**src/rtl/quantizer.sv**
```systemverilog
// quantizer: divides a signed DCT coefficient by a per-position table entry.
// The result is rounded half away from zero and saturated to OUT_BIT bits,
// using a bit-serial restoring divider with a valid/ready handshake per sample.
// Optional feature macro: QUANT_TABLE_LOAD_EN adds a run-time writable table
// (tablo_* ports). Without it the table is the fixed JPEG luminance table.
module quantizer #(
    parameter int unsigned IN_BIT  = 16,
    parameter int unsigned OUT_BIT = 11
) (
    input  logic               clk_i,
    input  logic               rstn_i,
    input  logic [IN_BIT-1:0]  dct_veri_i,
    input  logic [2:0]         dct_veri_row_i,
    input  logic [2:0]         dct_veri_col_i,
    input  logic               dct_veri_gecerli_i,
    input  logic               dct_blok_son_i,
    output logic               dct_veri_hazir_o,
`ifdef QUANT_TABLE_LOAD_EN
    input  logic               tablo_yaz_i,
    input  logic [5:0]         tablo_adres_i,
    input  logic [7:0]         tablo_veri_i,
`endif
    output logic [OUT_BIT-1:0] zig_veri_o,
    output logic [2:0]         zig_veri_row_o,
    output logic [2:0]         zig_veri_col_o,
    output logic               zig_veri_gecerli_o,
    output logic               zig_blok_son_o,
    input  logic               zig_veri_hazir_i
);

    localparam int unsigned DW = IN_BIT + 1;
    localparam int unsigned CW = $clog2(DW);
    localparam int unsigned QW = 8;

    localparam logic [DW-1:0]      POS_LIM = DW'((1 << (OUT_BIT - 1)) - 1);
    localparam logic [DW-1:0]      NEG_LIM = DW'(1 << (OUT_BIT - 1));
    localparam logic [OUT_BIT-1:0] OUT_MAX = {1'b0, {(OUT_BIT - 1){1'b1}}};
    localparam logic [OUT_BIT-1:0] OUT_MIN = {1'b1, {(OUT_BIT - 1){1'b0}}};

    localparam logic [QW-1:0] DEF_TABLE [64] = '{
        8'd16, 8'd11, 8'd10, 8'd16, 8'd24,  8'd40,  8'd51,  8'd61,
        8'd12, 8'd12, 8'd14, 8'd19, 8'd26,  8'd58,  8'd60,  8'd55,
        8'd14, 8'd13, 8'd16, 8'd24, 8'd40,  8'd57,  8'd69,  8'd56,
        8'd14, 8'd17, 8'd22, 8'd29, 8'd51,  8'd87,  8'd80,  8'd62,
        8'd18, 8'd22, 8'd37, 8'd56, 8'd68,  8'd109, 8'd103, 8'd77,
        8'd24, 8'd35, 8'd55, 8'd64, 8'd81,  8'd104, 8'd113, 8'd92,
        8'd49, 8'd64, 8'd78, 8'd87, 8'd103, 8'd121, 8'd120, 8'd101,
        8'd72, 8'd92, 8'd95, 8'd98, 8'd112, 8'd100, 8'd103, 8'd99
    };

    typedef enum logic [1:0] {
        BOSTA,
        BOL,
        SONUC,
        CIKIS
    } state_t;

    state_t             state_q, state_d;
    logic [2:0]         row_q, row_d;
    logic [2:0]         col_q, col_d;
    logic               son_q, son_d;
    logic               neg_q, neg_d;
    logic [QW-1:0]      q_q, q_d;
    logic [DW-1:0]      dq_q, dq_d;
    logic [QW-1:0]      rem_q, rem_d;
    logic [CW-1:0]      cnt_q, cnt_d;
    logic [OUT_BIT-1:0] veri_q, veri_d;
    logic [2:0]         orow_q, orow_d;
    logic [2:0]         ocol_q, ocol_d;
    logic               oson_q, oson_d;
    logic               valid_q, valid_d;
    logic               hazir_q, hazir_d;

    logic [5:0]    idx_c;
    logic [QW-1:0] tq_c;
    logic [QW-1:0] qe_c;
    logic [DW-1:0] xs_c;
    logic [DW-1:0] mag_c;
    logic [DW-1:0] dvd_c;
    logic [QW:0]   shift_c;
    logic [QW:0]   diff_c;
    logic          ge_c;

    assign idx_c = {dct_veri_row_i, dct_veri_col_i};

`ifdef QUANT_TABLE_LOAD_EN
    logic [QW-1:0] tablo_q [64];
    logic [QW-1:0] tablo_d [64];

    // Table write port, usable in any state
    always_comb begin
        tablo_d = tablo_q;
        if (tablo_yaz_i) begin
            tablo_d[tablo_adres_i] = tablo_veri_i;
        end
    end

    // Table storage, restored to the default table on reset
    always_ff @(posedge clk_i or negedge rstn_i) begin
        if (!rstn_i) begin
            for (int i = 0; i < 64; i++) begin
                tablo_q[i] <= DEF_TABLE[i];
            end
        end else begin
            tablo_q <= tablo_d;
        end
    end

    assign tq_c = tablo_q[idx_c];
`else
    assign tq_c = DEF_TABLE[idx_c];
`endif

    // Transfer-time operand prep: divisor guard, magnitude and rounding bias
    always_comb begin
        qe_c  = (tq_c == '0) ? QW'(1) : tq_c;
        xs_c  = {dct_veri_i[IN_BIT-1], dct_veri_i};
        mag_c = dct_veri_i[IN_BIT-1] ? (~xs_c + DW'(1)) : xs_c;
        dvd_c = mag_c + DW'(qe_c >> 1);
    end

    // One restoring-division step: shift in next dividend bit, trial subtract
    always_comb begin
        shift_c = {rem_q, dq_q[DW-1]};
        diff_c  = shift_c - {1'b0, q_q};
        ge_c    = (shift_c >= {1'b0, q_q});
    end

    // Next-state and datapath control
    always_comb begin
        state_d = state_q;
        row_d   = row_q;
        col_d   = col_q;
        son_d   = son_q;
        neg_d   = neg_q;
        q_d     = q_q;
        dq_d    = dq_q;
        rem_d   = rem_q;
        cnt_d   = cnt_q;
        veri_d  = veri_q;
        orow_d  = orow_q;
        ocol_d  = ocol_q;
        oson_d  = oson_q;

        unique case (state_q)
            BOSTA: begin
                if (dct_veri_gecerli_i) begin
                    row_d   = dct_veri_row_i;
                    col_d   = dct_veri_col_i;
                    son_d   = dct_blok_son_i;
                    neg_d   = dct_veri_i[IN_BIT-1];
                    q_d     = qe_c;
                    dq_d    = dvd_c;
                    rem_d   = '0;
                    cnt_d   = '0;
                    state_d = BOL;
                end
            end
            BOL: begin
                rem_d = ge_c ? diff_c[QW-1:0] : shift_c[QW-1:0];
                dq_d  = {dq_q[DW-2:0], ge_c};
                cnt_d = cnt_q + CW'(1);
                if (cnt_q == CW'(DW - 1)) begin
                    state_d = SONUC;
                end
            end
            SONUC: begin
                if (neg_q) begin
                    veri_d = (dq_q > NEG_LIM) ? OUT_MIN : OUT_BIT'(~dq_q + DW'(1));
                end else begin
                    veri_d = (dq_q > POS_LIM) ? OUT_MAX : OUT_BIT'(dq_q);
                end
                orow_d  = row_q;
                ocol_d  = col_q;
                oson_d  = son_q;
                state_d = CIKIS;
            end
            CIKIS: begin
                if (zig_veri_hazir_i) begin
                    oson_d  = 1'b0;
                    state_d = BOSTA;
                end
            end
            default: state_d = BOSTA;
        endcase

        hazir_d = (state_d == BOSTA);
        valid_d = (state_d == CIKIS);
    end

    // State, datapath and output registers
    always_ff @(posedge clk_i or negedge rstn_i) begin
        if (!rstn_i) begin
            state_q <= BOSTA;
            row_q   <= '0;
            col_q   <= '0;
            son_q   <= 1'b0;
            neg_q   <= 1'b0;
            q_q     <= QW'(1);
            dq_q    <= '0;
            rem_q   <= '0;
            cnt_q   <= '0;
            veri_q  <= '0;
            orow_q  <= '0;
            ocol_q  <= '0;
            oson_q  <= 1'b0;
            valid_q <= 1'b0;
            hazir_q <= 1'b1;
        end else begin
            state_q <= state_d;
            row_q   <= row_d;
            col_q   <= col_d;
            son_q   <= son_d;
            neg_q   <= neg_d;
            q_q     <= q_d;
            dq_q    <= dq_d;
            rem_q   <= rem_d;
            cnt_q   <= cnt_d;
            veri_q  <= veri_d;
            orow_q  <= orow_d;
            ocol_q  <= ocol_d;
            oson_q  <= oson_d;
            valid_q <= valid_d;
            hazir_q <= hazir_d;
        end
    end

    assign dct_veri_hazir_o   = hazir_q;
    assign zig_veri_o         = veri_q;
    assign zig_veri_row_o     = orow_q;
    assign zig_veri_col_o     = ocol_q;
    assign zig_veri_gecerli_o = valid_q;
    assign zig_blok_son_o     = oson_q;

endmodule

```
**config.mk**
```make
export PLATFORM = ihp-sg13g2
export DESIGN_NAME = quantizer
export DESIGN_NICKNAME = d
export VERILOG_FILES = /design/src/rtl/quantizer.sv
export SDC_FILE = /design/constraint.sdc
export NUM_CORES = 1
export LEC_CHECK = 0
export ABC_CLOCK_PERIOD_IN_PS = 2200
export BUFFER_PORTS_ARGS = -buffer_cell sg13g2_buf_4
export CORE_AREA = 18 18 138 188
export CTS_BUF_LIST = sg13g2_buf_8
export CTS_CLUSTER_DIAMETER = 60
export DETAILED_ROUTE_END_ITERATION = 10
export DIE_AREA = 0 0 156 206
export HOLD_SLACK_MARGIN = 0.05
export PLACE_DENSITY = 0.65
export SLEW_MARGIN = 15
export SYNTH_ARGS = -nofsm -noshare
export SYNTH_HDL_FRONTEND = slang
export SYNTH_SLANG_ARGS = --single-unit
export TNS_END_PERCENT = 1
```
**constraint.sdc**
```tcl
create_clock -name clk_i -period 2.2 [get_ports clk_i]
set_input_delay 0.44 -clock clk_i [delete_from_list [all_inputs] [get_ports clk_i]]
set_output_delay 0.44 -clock clk_i [all_outputs]
set_load 0.01 [all_outputs]
```
# After elaboration in Yosys (flattened, before gate mapping)
# Memory sizes are Yosys's and may differ from the RTL's.
# Index checks and enable logic that the tools add are counted.
[op_classes]
magnitude_cmp = 4
bitwise_logic = 3
reduce_logical = 8
n_eq_ne = 7
muxes = 20
addsub = 5
[op_table]
columns = ["op", "n"]
rows = [
  ["$mux 8", 5],
  ["$mux 17", 2],
  ["$pmux 17 s2", 1],
  ["$mux 11", 3],
  ["$add 17x1->17 const B", 1],
  ["$add 17x7->17", 1],
  ["$gt 17x10->1 const B", 1],
  ["$gt 17x11->1 const B", 1],
  ["$not 17->17", 1],
  ["$pmux 8 s2", 1],
  ["$add 11x1->11 const B", 1],
  ["$not 11->11", 1],
  ["$pmux 5 s2", 1],
  ["$ge 9x8->1", 1],
  ["$logic_not 8->1", 1],
  ["$pmux 2 s4", 1],
  ["$sub 8x8->8", 1],
  ["$ge 7x7->1 const B", 1],
  ["$not 6->7", 1],
  ["$eq 2x2->1 const B", 3],
  ["$mux 2", 3],
  ["$reduce_and 2->1", 3],
  ["$add 5x1->5 const B", 1],
  ["$eq 5x5->1 const B", 1],
  ["7 further kinds", 10],
]
[word_totals]
mem_count = 1
output_inout_bits = 20
register_bits = 68
word_cells = 63
mem_bits_ro = 512
inputBits = 27
[memory_table]
columns = ["name", "depth", "width", "read_ports", "rd_clocked_by_memory_dff", "write_ports", "line", "text"]
rows = [
  ["(no name shown)", 64, 8, 1, 0, 0, "111", "assign tq_c = DEF_TABLE[idx_c];"],
]

# Logic depth before layout (Yosys ltp)
[depth]
depth_word = 9
ltp_mapped = 14
ltp_nobuf = 10

# Least setup slack after synthesis
# Ideal clock, no wire load.
[synth_timing]
path_kind = "input port to flip-flop"
from = "input dct_veri_row_i[2]"
to = "register dq_q[15]"
path_stages = 13
setup_time_ps = 125
setup_slack_ps = 218
required_ps = 2075
path_buffers = 3
arrival_ps = 1857
path_cell_list = "buf_8 > or2_2 > buf_8 > a21oi_2 > mux2_1 > a221oi_1 > nor2b_2 > a221oi_1 > o21ai_1 > buf_4 > a21o_1 > a221oi_1 > o21ai_1"
[synth_between]
elab_chain_len = 9
[synth_rtl]
columns = ["item", "line", "text"]
rows = [
  ["start: declaration", "13", "input logic [2:0] dct_veri_row_i,"],
  ["$not 6->7 (implied by the code) (*)", "111", ""],
  ["$mem_v2 64x8 (*)", "-", ""],
  ["$mux 8 (implied by the code) (*) (2 in a row)", "111", ""],
  ["$logic_not 8->1", "116", "qe_c = (tq_c == '0) ? QW'(1) : tq_c;"],
  ["$mux 8 (*)", "116", ""],
  ["$add 17x7->17 (*)", "119", "dvd_c = mag_c + DW'(qe_c >> 1);"],
  ["$mux 17 (*)", "147", "if (dct_veri_gecerli_i) begin"],
  ["$pmux 17 s2 (*)", "145", "unique case (state_q)"],
  ["end signal: assignment", "216", "dq_q <= dq_d;"],
  ["end: declaration", "64", "logic [DW-1:0] dq_q, dq_d;"],
]
# Mark *: on every way between the ends. The rest lies on a longest branch, timed or not. The select of a mux whose other input is x is not followed.
# A chain may end at the register's enable or synchronous reset.

# Worst setup path after layout
[layout_timing]
from = "input dct_veri_col_i[0]"
to = "register dq_q[10]"
[layout_between]
elab_chain_len = 9
[layout_rtl]
columns = ["item", "line", "text"]
rows = [
  ["start: declaration", "14", "input logic [2:0] dct_veri_col_i,"],
  ["$not 6->7 (implied by the code) (*)", "111", ""],
  ["$mem_v2 64x8 (*)", "-", ""],
  ["$mux 8 (implied by the code) (*) (2 in a row)", "111", ""],
  ["$logic_not 8->1", "116", ""],
  ["$mux 8 (*)", "116", ""],
  ["$add 17x7->17 (*)", "119", ""],
  ["$mux 17 (*)", "147", ""],
  ["$pmux 17 s2 (*)", "145", ""],
]
# Marks and branches as above.

==> reports/results.ini <==
[clock_tree]
cts_max_path_buffers = 2
cts_resized = 0
cts-htree-levels = 4
clkLatencyLatePin_ns = 0.23
clk_pin_slew_worst_paths_ns = 0.03
cts_buffers = 17
cts_sinks = 67
clock-root-buffer = buf_8
tritoncts = done

[floorplanning]
dieWidth_um = 156
die_h_um = 206
pin_count = 47
taps = 0
core_area_um2 = 19900
dieArea_um2 = 32100
rows = 44
start_util = 0.455

[layout]
drive_above_1_share = 0.115
utilization = 0.524
n_antenna_cell = 0
final_cell_mix = 83 x o21ai_1, 79 x buf_1, 67 x dfrbpq_1
fillers = 1152
final_common_cell = o21ai_1
nets = 793
final_cell_area_um2 = 10400
area_delta_synth_final_pct = 15.1

[setup_path]
critPathTopFamily = simple AND/OR/NAND/NOR gates
critPathBufInv = 3
start_kind = primary input
path_max_fanout = 8
required_ns = 2.30
rr_startpoint = rem_q[0]$_DFFE_PN0P_
path_cells = buf_4 -> buf_1 -> nor2b_1 -> nor2_1 -> o21ai_1 -> a21o_1 -> and3_1 -> o21ai_1 -> o21ai_1 -> buf_2 -> nand3_1 -> xnor2_1 -> o21ai_1
cp_common_cell = o21ai_1
critical-path-slowest-cell = nor2b_1
startpoint = dct_veri_col_i[0]
slowest_delay_ns = 0.19
crit_type = in2reg
critPathArrivalTime_ns = 2.06
end_kind = register

[place]
dpl-instance-area_um2 = 9920
gp_congestion = 0.516
dpl_worst_slack_ns = 0.000687
port_buffers = 46
dp_hpwl_um = 14300

[sta]
layout_setup_ws_ns = 0.239
setup_viol = 0
clock.fmax_ghz = 0.510
drv_fanout = 1
period_share = 0.891
drv_slew = 0
fin_skew_ns = 0.00303
rsz0062_at_grt = no
period_minus_slack_ns = 1.96
max_slew.worst_pin.slew_ns = 0.386
hold_viol_final = 0
whs_ns = 0.287
setup_tns_ns = 0
relSlewSlack = 0.846

[detailed_routing]
postRouteAntennaNets = 0
wire_per_inst_um = 22.9
vias = 4997
first_pass_iters = 4
drc = 0
wirelength_um = 17800
viasPerCell = 6.43
drtIter0Drc = 294

[status]
outcome = complete, but fails checks
violations = max-fanout violations

[global_routing]
grt_max_degree = 17
grt_pass1_vias = 4881
grt.total_usage = 0.0773
grt_pass1_wl_um = 29400
antenna_found_initial = 0
grt_overflow = 0

[yosys]
ys_seq_area_frac = 0.363
ys_ff_latch = 67
netlist_instances = 655
ys_types = 36
ys_warn_count = 1
synth_area_um2 = 9040
synth_area_per_cell_um2 = 13.8
synth_nets = 682

[power]
power.density_nw_per_um2 = 528
p_leak_nw = 651
peakVddDrop_mv = 10.4

[worst_hold_path]
hp-start = zig_veri_o[0]$_DFFE_PN0P_
min_path_type = reg2reg

[job]
maxCapViolations = 0

## where the power goes
part           internal, W  total [W]  switching (W)
Combinational     0.000867    0.00179       0.000925
Sequential         0.00247    0.00279       0.000318
Clock             0.000579   0.000919       0.000340
Total              0.00391    0.00550        0.00158
## metal layers
metal,routed length [um],GRT usage,vias up
Metal1,-,-,2578
Metal3,7580,0.115,146
Metal4,899,0.00437,0
Metal2,9330,0.199,2273
Metal5,0,0,-
## state kept, by name (all words and copies together) (netlist names), 2 cells and up
| name | cells |
|---|---|
| rem_q | 8 |
| col_q | 3 |
| dq_q | 17 |
| zig_veri_o | 11 |
| zig_veri_col_o | 3 |
| row_q | 3 |
| q_q | 7 |
| cnt_q | 5 |
| zig_veri_row_o | 3 |
| state_q | 2 |
## kinds of logic (layout without fill, tap and decap cells)
kind of cell | count (synthesis) | count (layout) | share of synthesized area
buffers and inverters | 87 | 209 | 0.0847
DFF | 67 | 67 | 0.363
muxes | 12 | 12 | 0.0241
and+or+nand+nor | 273 | 273 | 0.270
AOI/OAI and AO/OA | 184 | 184 | 0.207
xor gates and xnor gates | 32 | 32 | 0.0514
## Yosys cell counts
cell type | count | area (um2)
buf_4 | 6 | 87.1
nor4_1 | 5 | 54.4
nor2b_2 | 2 | 25.4
inv_2 | 3 | 21.8
nand2b_2 | 1 | 14.5
or2_2 | 1 | 10.9
a21o_1 | 14 | 178
a21oi_1 | 38 | 345
buf_16 | 1 | 45.4
nor3_2 | 1 | 16.3
or4_1 | 3 | 43.5
nand2b_1 | 21 | 191
nand2_1 | 66 | 479
or2_1 | 7 | 63.5
mux2_1 | 12 | 218
nand3_1 | 18 | 163
buf_1 | 28 | 203
nor2_1 | 48 | 348
or3_1 | 5 | 63.5
nor3_1 | 22 | 200
inv_1 | 34 | 185
dfrbpq_1 | 67 | 3280
nand3b_1 | 13 | 165
xor2_1 | 12 | 174
nor2b_1 | 26 | 236
a21oi_2 | 1 | 14.5
nand4_1 | 15 | 163
xnor2_1 | 20 | 290
and4_1 | 2 | 29.0
buf_8 | 6 | 142
buf_2 | 9 | 81.6
a221oi_1 | 16 | 232
and2_1 | 11 | 99.8
a22oi_1 | 32 | 347
and3_1 | 6 | 76.2
o21ai_1 | 83 | 753
## stage by stage
| step | cells | total power, W |
|---|---|---|
| 2_1_floorplan | 655 | 0.00398 |
| 3_3_place_gp | 745 | 0.00453 |
| 3_5_place_dp | 745 | 0.00460 |
| 4_1_cts | 775 | 0.00553 |
| 5_1_grt | 777 | 0.00584 |
| 6_report | 777 | 0.00550 |
## worst paths after layout
kind	slack [ns]	endpoint	depth (start not counted)
worst max-delay path	0.24	dq_q[10]$_DFFE_PN0P_	13
worst min-delay path	0.29	zig_veri_o[0]$_DFFE_PN0P_	2
worst max register to register	0.32	rem_q[0]$_DFFE_PN0P_	10
worst min register to register	0.29	zig_veri_o[0]$_DFFE_PN0P_	2
max in group asynchronous	1.23	rem_q[5]$_DFFE_PN0P_	4
min in group asynchronous	0.42	row_q[0]$_DFFE_PN0P_	1
## worst reg2reg max path: stages, from the launching register on
cell and delay (ns):
dfrbpq_1 0.22, nand2b_1 0.09, a221oi_1 0.22, nor3_1 0.08, o21ai_1 0.18, a21o_1 0.17, a221oi_1 0.10, o21ai_1 0.32
nor2b_1 0.19, xnor2_1 0.08, o21ai_1 0.09
## area by class of cell
type                    count  area [um2]  area share
repair buffers            142        1460       0.140
inverters                  37         207      0.0199
clock buffers              17         401      0.0385
multi-input cells         501        5000       0.480
flip-flops and latches     67        3280       0.315
clock inverters            13        70.8     0.00680
## timing repair
item                       4_1_cts  5_1_grt
setup buffers                    0        2
hold buffers                     0        0
hold endpoints to repair         0        0
setup endpoints to repair        0        2
(Power assumes the default switching activity.)
